$ cat src/rtl/uart_pkg.sv
// Shared constants and FSM state type for the UART transmit frame engine.
package uart_pkg;

    localparam logic [1:0] PAR_NONE = 2'b00;
    localparam logic [1:0] PAR_EVEN = 2'b01;
    localparam logic [1:0] PAR_ODD  = 2'b10;
    localparam logic [1:0] PAR_RSVD = 2'b11;

    localparam logic TX_IDLE_LEVEL = 1'b1;

    typedef enum logic [2:0] {
        IDLE,
        START,
        DATA,
        PARITY,
        STOP
    } tx_state_t;

endpackage

$ cat src/rtl/uart_bit_timer.sv
// Bit-period timer: counts 0..CLKS_PER_BIT-1 while run is high and flags the
// last cycle of each bit period (bit_end) and the cycle before it (pre_end).
module uart_bit_timer #(
    parameter int CLKS_PER_BIT = 16
) (
    input  logic clk,
    input  logic rst_n,
    input  logic run,
    output logic bit_end,
    output logic pre_end
);

    localparam int W = (CLKS_PER_BIT > 1) ? $clog2(CLKS_PER_BIT) : 1;
    localparam logic [W-1:0] LAST = W'(CLKS_PER_BIT - 1);
    localparam logic [W-1:0] PRE  = W'(CLKS_PER_BIT - 2);

    logic [W-1:0] count;

    always_ff @(posedge clk) begin
        if (!rst_n) begin
            count <= '0;
        end else if (!run || count == LAST) begin
            count <= '0;
        end else begin
            count <= count + 1'b1;
        end
    end

    // pre_end lets the frame engine register a flag that lands on the final cycle
    assign bit_end = run && (count == LAST);
    assign pre_end = run && (count == PRE);

endmodule

$ cat src/rtl/uart_tx_frame.sv
// UART transmit serializer: start bit, LSB-first data, optional parity and
// one or two stop bits, sequenced by a small FSM paced by uart_bit_timer.
module uart_tx_frame
    import uart_pkg::*;
#(
    parameter int DATA_WIDTH   = 8,
    parameter int CLKS_PER_BIT = 16
) (
    input  logic                  clk,
    input  logic                  rst_n,
    input  logic [DATA_WIDTH-1:0] tx_data,
    input  logic                  tx_valid,
    output logic                  tx_ready,
    input  logic [1:0]            parity_mode,
    input  logic                  stop2,
    output logic                  tx,
    output logic                  busy,
    output logic                  done
);

    localparam int IW = $clog2(DATA_WIDTH + 1);
    localparam logic [IW-1:0] IDX_LAST = IW'(DATA_WIDTH - 1);

    tx_state_t             state, next_state;
    logic [IW-1:0]         bit_idx, next_idx;
    logic [DATA_WIDTH-1:0] data_q;
    logic [DATA_WIDTH-1:0] shifted;
    logic                  parity_q, par_en_q, stop2_q;
    logic                  tx_next, done_next;
    logic                  bit_end, pre_end;
    logic                  accept;
    logic [IW-1:0]         stop_last;

    uart_bit_timer #(
        .CLKS_PER_BIT(CLKS_PER_BIT)
    ) u_timer (
        .clk    (clk),
        .rst_n  (rst_n),
        .run    (state != IDLE),
        .bit_end(bit_end),
        .pre_end(pre_end)
    );

    assign tx_ready  = (state == IDLE);
    assign accept    = tx_valid && tx_ready;
    assign stop_last = stop2_q ? IW'(1) : '0;

    always_ff @(posedge clk) begin
        if (!rst_n) begin
            state    <= IDLE;
            bit_idx  <= '0;
            tx       <= TX_IDLE_LEVEL;
            busy     <= 1'b0;
            done     <= 1'b0;
            data_q   <= '0;
            parity_q <= 1'b0;
            par_en_q <= 1'b0;
            stop2_q  <= 1'b0;
        end else begin
            state   <= next_state;
            bit_idx <= next_idx;
            tx      <= tx_next;
            busy    <= (next_state != IDLE);
            done    <= done_next;
            if (accept) begin
                data_q   <= tx_data;
                parity_q <= (^tx_data) ^ (parity_mode == PAR_ODD);
                par_en_q <= (parity_mode == PAR_EVEN) || (parity_mode == PAR_ODD);
                stop2_q  <= stop2;
            end
        end
    end

    // bit_idx doubles as the stop-bit counter once the data bits are out
    always_comb begin
        next_state = state;
        next_idx   = bit_idx;
        tx_next    = TX_IDLE_LEVEL;
        shifted    = '0;
        done_next  = 1'b0;

        case (state)
            IDLE: begin
                if (tx_valid) begin
                    next_state = START;
                    next_idx   = '0;
                end
            end
            START: begin
                if (bit_end) begin
                    next_state = DATA;
                    next_idx   = '0;
                end
            end
            DATA: begin
                if (bit_end) begin
                    if (bit_idx == IDX_LAST) begin
                        next_state = par_en_q ? PARITY : STOP;
                        next_idx   = '0;
                    end else begin
                        next_idx = bit_idx + 1'b1;
                    end
                end
            end
            PARITY: begin
                if (bit_end) begin
                    next_state = STOP;
                    next_idx   = '0;
                end
            end
            STOP: begin
                if (bit_end) begin
                    if (bit_idx == stop_last) begin
                        next_state = IDLE;
                        next_idx   = '0;
                    end else begin
                        next_idx = bit_idx + 1'b1;
                    end
                end
                done_next = (bit_idx == stop_last) && pre_end;
            end
            default: begin
                next_state = IDLE;
                next_idx   = '0;
            end
        endcase

        // tx is registered, so it is derived from where the FSM is heading
        shifted = data_q >> next_idx;
        case (next_state)
            START:   tx_next = 1'b0;
            DATA:    tx_next = shifted[0];
            PARITY:  tx_next = parity_q;
            default: tx_next = TX_IDLE_LEVEL;
        endcase
    end

endmodule

$ cat config.mk
export PLATFORM = asap7
export DESIGN_NAME = uart_tx_frame
export DESIGN_NICKNAME = d
export VERILOG_FILES = /design/src/rtl/uart_pkg.sv /design/src/rtl/uart_bit_timer.sv /design/src/rtl/uart_tx_frame.sv
export SDC_FILE = /design/constraint.sdc
export NUM_CORES = 1
export LEC_CHECK = 0
export ABC_CLOCK_PERIOD_IN_PS = 510
export BUFFER_PORTS_ARGS = -buffer_cell BUFx2_ASAP7_75t_R
export CORE_MARGIN = 2
export CORE_UTILIZATION = 57
export CORNER = WC
export CTS_BUF_LIST = BUFx4_ASAP7_75t_R BUFx8_ASAP7_75t_R
export DETAILED_ROUTE_END_ITERATION = 16
export PLACE_DENSITY = 0.88
export SLEW_MARGIN = 40
export SYNTH_ARGS = -nofsm -noshare
export SYNTH_HDL_FRONTEND = slang
export SYNTH_SLANG_ARGS = --single-unit
$ cat constraint.sdc
# times in ps, capacitances in fF
create_clock -name clk -period 510 [get_ports clk]
set_input_delay 102 -clock clk [delete_from_list [all_inputs] [get_ports clk]]
set_output_delay 102 -clock clk [all_outputs]
set_load 1 [all_outputs]
# After elaboration in Yosys (flattened, before gate mapping)
# Cells that the tools add are included.
# word_totals
ff_bits,25
input_bits,14
out_inout_bits,4
word_cells,60
# op_classes
n_addsub,2
eq_ne,13
n_shift,1
mux,18
n_bitwise,2
n_reduce_logical,14
# ops
cell,n
3-bit two-way mux,8
4-bit two-way mux,6
4-bit one-hot mux with 4 select lines,1
3-bit one-hot mux with 5 select lines,1
3-bit by 2-bit equality test with 1-bit output (second input constant),4
4-bit by 1-bit adder with 4-bit output (second input constant),2
4-bit equality test (second input constant),2
8-bit XOR reduction,1
8-bit by 4-bit >> shifter with 1-bit output,1
3-bit by 1-bit equality test with 1-bit output (second input constant),2
3-bit nonzero test,2
4-bit by 1-bit equality test with 1-bit output,1
4-bit by 3-bit equality test with 1-bit output (second input constant),1
1-bit logical AND,4
2-bit OR reduction,2
3-bit equality test (second input constant),1
3-bit zero test,1
1-bit one-hot mux with 3 select lines,1
2-bit by 1-bit equality test with 1-bit output (second input constant),1
2-bit equality test (second input constant),1
1-bit logical OR,2
2-bit AND reduction,1
1-bit zero test,1
1-bit two-way mux,1
2 further kinds,2

# Longest topological paths before layout
# Gate-level depths: netlist (run 1).
# logic_depth
ltp_word,7
mapped_depth,10
mapped_depth_nobuf,9

# Hierarchy
# A second synthesis (run 1) with hierarchy kept.
# unflattened
cells_unflattened,183
hier_area_um2,23.138
# modules_own_cells
mod,n_inst,cells_each,area_per_inst_um2,seq_area_each_um2
uart_tx_frame,1,165,20.558,6.124
uart_bit_timer,1,18,2.581,1.166

# Least setup slack after synthesis (run 1)
# No wires, ideal clock.
# synth_path
kind,reg-to-reg
from,register u_timer.count[0]
to,register tx
setup_ps,28.6
arrival_time_ps,457.5
required_ps,481.4
setup_slack_ps,23.9
stages_incl_launch_ff,9
path_buffers,1
period_less_slack_ps,486.1
path_cell_list,DFFHQNx1 > OR4x1 > BUFx2 > OR4x1 > OAI21x1 > AO211x2 > OA21x2 > AO211x2 > AO31x2
# synth_via
elab_chain_cells,6
elab_cells_between_ends,16
classes_between,eq/ne: 4; shift: 1; mux: 10; reduce/logical: 1
# synth_lines
item,line_no,rtl
"start, declared",uart_bit_timer.sv:17,logic [W-1:0] count;
"start signal, assigned",uart_bit_timer.sv:25,count <= count + 1'b1;
4-bit equality test (*),uart_bit_timer.sv:30,assign bit_end = run && (count == LAST);
1-bit logical AND (*),uart_bit_timer.sv:30,
"4-bit two-way mux, or another cell as far along",uart_tx_frame.sv:96,if (bit_end) begin
4-bit one-hot mux with 4 select lines / 3-bit one-hot mux with 5 select lines (equally long branches),uart_tx_frame.sv:82,case (state)
"8-bit by 4-bit >> shifter with 1-bit output, or another cell as far along",uart_tx_frame.sv:129,shifted = data_q >> next_idx;
1-bit one-hot mux with 3 select lines (*),uart_tx_frame.sv:130,case (next_state)
"end signal, assigned",uart_tx_frame.sv:62,tx <= tx_next;
"end, declared",uart_tx_frame.sv:16,"output logic tx,"
# Every way passes the cells marked *; elsewhere a longest branch is shown, timed or not.
# A chain may end at the register's enable or synchronous reset.

# Worst setup path after layout (run 1)
# layout_path
from,register u_timer.count[3]
to,register tx
# The elaborated chain is that of the path after synthesis.

==> results of run 1 <==
logic make-up after synthesis:
family,count (synthesis),share of synthesized area
xor+xnor,10,0.06803
buf+inv,43,0.1095
simple gates,63,0.2498
compound gates,48,0.2635
flops,25,0.3092
worst paths after layout:
path                                  startpoint          endpoint  slack (ps)  cells after the start
worst max-delay path            u_timer.count[3]                tx          20                      7
worst min-delay path                       stop2           stop2_q          70                      2
worst max register to register  u_timer.count[3]                tx          20                      7
worst min register to register  u_timer.count[0]  u_timer.count[0]         120                      2
metal layers:
| metal | vias to the layer above | wire, um |
|---|---|---|
| M4 | 15 | 44 |
| M5 | 0 | 14 |
| M7 | - | 0 |
| M1 | 667 | - |
| M3 | 93 | 225 |
| M2 | 854 | 144 |
| M6 | 0 | 0 |
flip-flops by register name, indices dropped and copies added (netlist names), 3 cells and up:
name           count
data_q             8
bit_idx            4
u_timer.count      4
state              3
stage by stage:
step | instance area (um^2) | setup slack [ps] | utilization | total power, mW
floorplan | 23.58 | 23.91 | - | 0.07108
global placement | 25.50 | 40.76 | 0.6444 | 0.07268
detailed placement | 25.50 | 32.50 | 0.6444 | 0.07315
CTS | 25.91 | 24.13 | 0.6548 | 0.09576
global route | 25.91 | 8.793 | 0.6548 | 0.09832
finish | 25.91 | 20.27 | 0.6548 | 0.09540
power by group through the flow:
stage                     sequential (mW)  clock [mW]  combinational [mW]
after floorplan                    0.0512           0              0.0199
after global routing               0.0494      0.0259              0.0230
final                              0.0493      0.0240              0.0221
after CTS                          0.0494      0.0243              0.0221
after global placement             0.0511           0              0.0216
after detailed placement           0.0512           0              0.0220
worst max-delay path, stage by stage (launching register included):
cell	delay (ps)
DFFHQNx1	88
OR4x1	105
OA211x2	73
OAI21x1	43
AOI21x1	38
OA211x2	59
AO221x1	51
AO31x2	30
placed cells by master (no fill, tap or decap), types with 5 or more instances in the layout:
cell,instances
AO211x2,5
OR2x2,10
BUFx2,29
AND4x1,5
XNOR2x2,9
OR3x1,7
DFFHQNx1,25
INVx1,22
AND2x2,12
OA211x2,15
AND3x1,8
AO21x1,7
OAI21x1,7
NAND2x1,8
cell type report:
cell class,count,share of cell area
flip-flops and latches,25,0.2814
clock buffers,4,0.01576
multi-input cells,121,0.5290
well taps,46,0.05177
repair buffers,29,0.08160
inverters,23,0.04052
==> reports/qor.txt, run 1 <==
Status = complete, no violations
Net Count, Synth = 203
VDD IR max = 0.001633 V
# diodes = 0
Count leader, synth = DFFHQNx1
GR Util M3 = 0.1090
CTS tree = done
CP Launch Type = register
Comb pwr share = 0.231
Fillers = 178
Clock power frac = 0.251
M4 Use GR = 0.01504
Total CTS buffers = 3
Critical setup path kind = reg2reg
Yosys top cell by area = DFFHQNx1
Top cells by area, synth = DFFHQNx1, OA211x2, XNOR2x2
Worst-margin pin slew = 119.7 ps
Chip Width = 10.43 um
Sw Pwr = 0.02302 mW
Hold_buf cts = 0
Routed len/inst = 1.730 um
# DRC = 0
Int Pwr = 0.07208 mW
Final layout net count = 217
Ports = 18
Detailed Routing Iterations Pass 1 = 4
First-pass GRT wire length = 723 um
Yosys Warn Count = 1
Post-synthesis sequential area ratio = 0.3092
Post-route insts no fill = 248
Largest net degree at the start of global routing = 23
Worst-Skew Late Latency = 77 ps
Drt initial violations = 33
Synth cell count leaders = DFFHQNx1, INVx1, BUFx2, OA211x2, AND2x2
Tmin final = 489.7 ps
Vias in the first global route = 1553
Total gr overflow = 0
HP Class = in2reg
Sequential Power Share = 0.517
Total GRT Usage = 0.04984
CTS Buffer Depth = 2
Max Clk Rate = 2042 MHz
I/O Buffers = 17
RSZ-0062 raised after global routing = false
Setup crit end kind = register
Routability congestion estimate = 0.5207
WL final = 429 um
Depth of the CTS H-tree = 1
Fin crit share = 0.9603
Antenna-violating nets left = 0
WP data required = 587 ps
Post-CTS Setup Repair Bufs = 0
P_leak = 299.3 nW
Multi-input gate area = 13.71 um^2
Max-slew violation count = 0
Vias post-DR = 1629
GR peak layer = M3
Full die area = 108.8 um^2
Post_cts resized = 0
Synth Instances = 189
Area growth, synth to finish = 9.894%
Net Sw Frac = 0.2413
Crit Path Max Fanout = 10
DPL Wire Length = 340.7 um
FF/Latch Area = 7.290 um^2
Clock Skew = 4.816 ps
Mean post-synth cell area = 0.1247 um^2
Ys flop type = DFFHQNx1
Vias/cell = 6.569
Hold Slack = 70.34 ps
Arrival time worst endpoint = 566 ps
Layout cell share with drive strength beyond 1 = 0.4653
FF+latch count, synth = 25
CTS sink cnt = 25
Final TNS setup = 0 ps
Post-synth top area share = 0.3092
Die Ht = 10.43 um
# setup viols final = 0
Clock transition at the registers of the reported paths = 39 ps
PD cells = 3682 mW/mm^2
Initial Utilization = 0.5958
Slew Limit Headroom = 0.6261
Core area = 39.57 um^2
Root buf cell = BUFx4
Mapped Area = 23.58 um^2
GRT M2 Usage = 0.09987
Hold Violations, Final = 0
Inst Count DP = 244
Row count = 23
Max-Cap Viols = 0
Library cells used by synthesis = 31
Ys async rst share = 0
(Power assumes the default switching activity.)
==> run 2, diff against run 1 <==
Settings changed: PLACE_DENSITY 0.88 to 0.9.
==> reports/qor.txt, run 2 (same netlist as run 1, synthesis figures left out) <==
Status = complete, no violations
CP max stage delay = 112 ps
DPL Wire Length = 328.5 um
Root buf cell = BUFx4
WP buf/inv = 1
Final layout net count = 219
Slew Limit Headroom = 0.6869
Largest regs = data_q x8, bit_idx x4, u_timer.count x4
Post-CTS Setup Repair Bufs = 0
HP Class = in2reg
Crit Path Max Fanout = 6
WP data required = 588 ps
Total gr overflow = 0
Vias post-DR = 1621
Total CTS buffers = 3
PD cells = 3661 mW/mm^2
CTS tree = done
Hold Violations, Final = 0
Full die area = 108.8 um^2
Hold_buf cts = 0
Register with the most flip-flops = data_q
Area growth, synth to finish = 10.51%
Max-Cap Viols = 0
Ports = 18
Fin crit share = 0.9618
Max Clk Rate = 2039 MHz
Drt initial violations = 23
Commonest non-fill, non-tap cell in the layout = BUFx2
Post-route insts no fill = 250
Layout cell share with drive strength beyond 1 = 0.4706
Hold Slack = 70.61 ps
Design area = 26.05 um^2
Worst-margin pin slew = 100.2 ps
Routed len/inst = 1.648 um
Routability congestion estimate = 0.5095
Row count = 23
Chip Width = 10.43 um
Arrival time worst endpoint = 568 ps
Final TNS setup = 0 ps
Vias in the first global route = 1508
Detailed Routing Iterations Pass 1 = 4
# DRC = 0
Tot Pwr = 0.09540 mW
Critical path's top delay family = compound AO/OA/AOI/OAI gates
Post_cts resized = 0
# diodes = 0
Max FFs per register = 8
Depth of the CTS H-tree = 1
DP Area = 25.65 um^2
Inst Count DP = 246
Tmin final = 490.5 ps
Die Ht = 10.43 um
VDD IR max = 0.001529 V
Max-slew violation count = 0
Core area = 39.57 um^2
Clock Skew = 3.910 ps
CP Launch Type = register
Worst-Skew Late Latency = 77 ps
Crit path cell chain = AND2x4 -> NAND2x2 -> INVx4 -> OR4x1 -> OAI21x1 -> AOI21x1 -> OA211x2 -> AO221x1 -> AO31x2
RSZ-0062 raised after global routing = false
Initial Utilization = 0.5958
Clock transition at the registers of the reported paths = 37 ps
Largest net degree at the start of global routing = 23
Vias/cell = 6.484
WL final = 412 um
P_leak = 303.1 nW
# setup viols final = 0
Antenna-violating nets left = 0
CTS sink cnt = 25
Total GRT Usage = 0.04634
First-pass GRT wire length = 675 um
Setup crit end kind = register
CTS Buffer Depth = 2
Crit-path slowest cell = DFFHQNx1
I/O Buffers = 17
Most frequent cells in the layout = BUFx2, DFFHQNx1, INVx1, OA211x2, AND2x2
Critical setup path kind = reg2reg
==> run 2: worst paths after layout <==
path             from       end  slack, ps  cells after the start
max          state[1]        tx         19                      9
min             stop2   stop2_q         71                      2
max reg2reg  state[1]        tx         19                      9
min reg2reg  par_en_q  par_en_q        121                      2
==> run 2: report_power, final <==
part	switching, mW	internal, mW	leakage, nW
clock	0.0130	0.0111	6.60
sequential	0.000780	0.0484	67.8
combinational	0.00920	0.0126	229
total	0.0230	0.0721	303
==> run 2: worst reg2reg max path, stage by stage, from the launching register on <==
cell	delay [ps]
DFFHQNx1	112
AND2x4	49
NAND2x2	29
INVx4	22
OR4x1	65
OAI21x1	31
AOI21x1	45
OA211x2	58
AO221x1	51
AO31x2	30
==> run 2: metal layers <==
layer | global-route usage | part of all wire | up-vias | routed length [um]
M4 | 0.01577 | 0.12 | 11 | 48
M1 | - | - | 671 | -
M6 | 0 | 0 | 0 | 0
M5 | 0.02113 | 0.034 | 0 | 14
M7 | 0 | 0 | - | 0
M2 | 0.09344 | 0.35 | 840 | 146
M3 | 0.09445 | 0.49 | 99 | 202
==> run 2: area by class of cell <==
cell class,instances,area [um^2]
Inverter,23,1.050
Sequential cell,25,7.290
Tap cell,46,1.341
Fill cell,200,13.52
Clock buffer,4,0.4082
Timing Repair Buffer,31,2.260
Multi-Input combinational cell,121,13.71
==> run 2: through the flow <==
step                  util  worst slack [ps]
finish              0.6584             19.46
global route        0.6584             9.464
global placement    0.6481             34.61
CTS                 0.6584             21.00
detailed placement  0.6481             26.02
floorplan                -             23.91
==> run 3, diff against run 2 <==
Settings changed: ABC_CLOCK_PERIOD_IN_PS 510 to 500.
Clock period 510 ps to 500 ps, I/O delays scaled along.
==> reports/qor.txt, run 3 (same netlist as run 1, synthesis figures left out) <==
Arrival time worst endpoint = 552 ps
Fin worst setup slack = 27.67 ps
CP Launch Type = register
Depth of the CTS H-tree = 1
Crit path cell chain = OR4x1 -> OR4x1 -> OAI21x1 -> AOI21x1 -> OA211x2 -> AO221x1 -> AO31x2
Critical setup path kind = reg2reg
Fin crit share = 0.9447
Post_cts resized = 0
R2r worst-path depth = 7
Antenna-violating nets left = 0
Vias post-DR = 1655
WP buf/inv = 0
WP data required = 580 ps
Vias/cell = 6.594
Worst hold start = stop2
Ports = 18
Max-Cap Viols = 0
Commonest non-fill, non-tap cell in the layout = BUFx2
Net Sw Frac = 0.2593
Setup crit end kind = register
Root buf cell = BUFx4
P_leak = 304.4 nW
Full die area = 108.8 um^2
Row count = 23
Largest regs = data_q x8, bit_idx x4, u_timer.count x4
Int Pwr = 0.07153 mW
R2R setup slack = 28 ps
Total CTS buffers = 3
Hold Violations, Final = 0
I/O Buffers = 17
Worst-margin pin slew = 103.3 ps
# DRC = 0
Max-slew violation count = 0
Worst-Skew Late Latency = 78 ps
CP max stage delay = 93 ps
WHS Path Cells = 2
Crit Path Max Fanout = 8
M3 wire length = 213 um
Sequential Power Share = 0.518
R2R Path Start = u_timer.count[3]
WL final = 434 um
Detailed Routing Iterations Pass 1 = 2
CP most frequent cell = OR4x1
DPL Wire Length = 344.6 um
Sw Pwr = 0.02515 mW
Vias in the first global route = 1566
Endpoint, Worst Hold = stop2_q
WL M4 = 39 um
Initial Utilization = 0.5958
Clock power frac = 0.249
Tmin final = 472.3 ps
Final TNS setup = 0 ps
Area growth, synth to finish = 10.76%
Comb pwr share = 0.234
PD cells = 3714 mW/mm^2
CTS tree = done
VDD IR max = 0.001596 V
Final layout net count = 220
Routability congestion estimate = 0.4894
Dpl ws = 34.32 ps
# setup viols final = 0
Max FFs per register = 8
CTS sink cnt = 25
CTS Buffer Depth = 2
# diodes = 0
Status = complete, no violations
Die Ht = 10.43 um
Chip Width = 10.43 um
RR Endpoint = tx
Routed len/inst = 1.729 um
Crit-path slowest cell = OR4x1
Slew Limit Headroom = 0.6772
Max Clk Rate = 2117 MHz
Total gr overflow = 0
Largest net degree at the start of global routing = 23
Most frequent cells in the layout = BUFx2, DFFHQNx1, INVx1, OA211x2, AND2x2
Hold_buf cts = 0
Post-CTS Setup Repair Bufs = 0
DRT M2 WL = 166 um
Drt initial violations = 37
Clock Skew = 4.631 ps
Critical path's top delay family = compound AO/OA/AOI/OAI gates
RSZ-0062 raised after global routing = false
Clock transition at the registers of the reported paths = 41 ps
First-pass GRT wire length = 707 um
Total GRT Usage = 0.04851
Layout cell share with drive strength beyond 1 = 0.4732
Register with the most flip-flops = data_q
HP Class = in2reg
Core area = 39.57 um^2
==> run 3: cell count changes in the layout (fill, tap and decap cells not counted), sizes merged <==
cell,previous run,this run
INV,23,24
==> run 3: power groups by stage <==
stage               logic (mW)  registers (mW)  clock network [mW]
floorplan               0.0203          0.0522                   0
global placement        0.0221          0.0521                   0
detailed placement      0.0225          0.0522                   0
CTS                     0.0226          0.0502              0.0243
global route            0.0235          0.0503              0.0256
finish                  0.0226          0.0502              0.0241
==> run 3: through the flow <==
step | total power [mW] | cells | hold WS (ps) | area, um^2 | util
detailed placement | 0.07464 | 247 | 119.2 | 25.72 | 0.6500
global placement | 0.07418 | 247 | 118.8 | 25.72 | 0.6500
CTS | 0.09711 | 251 | 67.11 | 26.11 | 0.6599
finish | 0.09698 | 251 | 67.50 | 26.11 | 0.6599
global route | 0.09946 | 251 | 65.33 | 26.11 | 0.6599
floorplan | 0.07250 | 189 | 105.0 | 23.58 | -
==> run 3: cell type report <==
cell class                 count  area, um^2
tap                           46       1.341
clock inverter                 1     0.08748
multi-input combinational    121       13.71
timing repair buffer          32       2.333
clock buffer                   3      0.3062
sequential                    25       7.290
fill                         226       13.46
inverter                      23       1.050
==> run 3: worst max-delay path by stage <==
stage / startpoint / to / slack [ps] / depth (start not counted)
4_1_cts: u_timer.count[3] / tx / 30 / 7
5_1_grt: state[0] / tx / 14 / 8
3_3_place_gp: u_timer.count[3] / tx / 38 / 7
2_1_floorplan: u_timer.count[0] / tx / 14 / 8
6_report: u_timer.count[3] / tx / 28 / 7
3_5_place_dp: u_timer.count[3] / tx / 34 / 7
==> run 3: layer usage <==
metal  up-vias  track usage  share of wire
M5           0      0.01887          0.032
M1         673            -              -
M7           -            0              0
M3          83       0.1034           0.49
M4           9      0.01504          0.090
M6           0            0              0
M2         890      0.09670           0.38
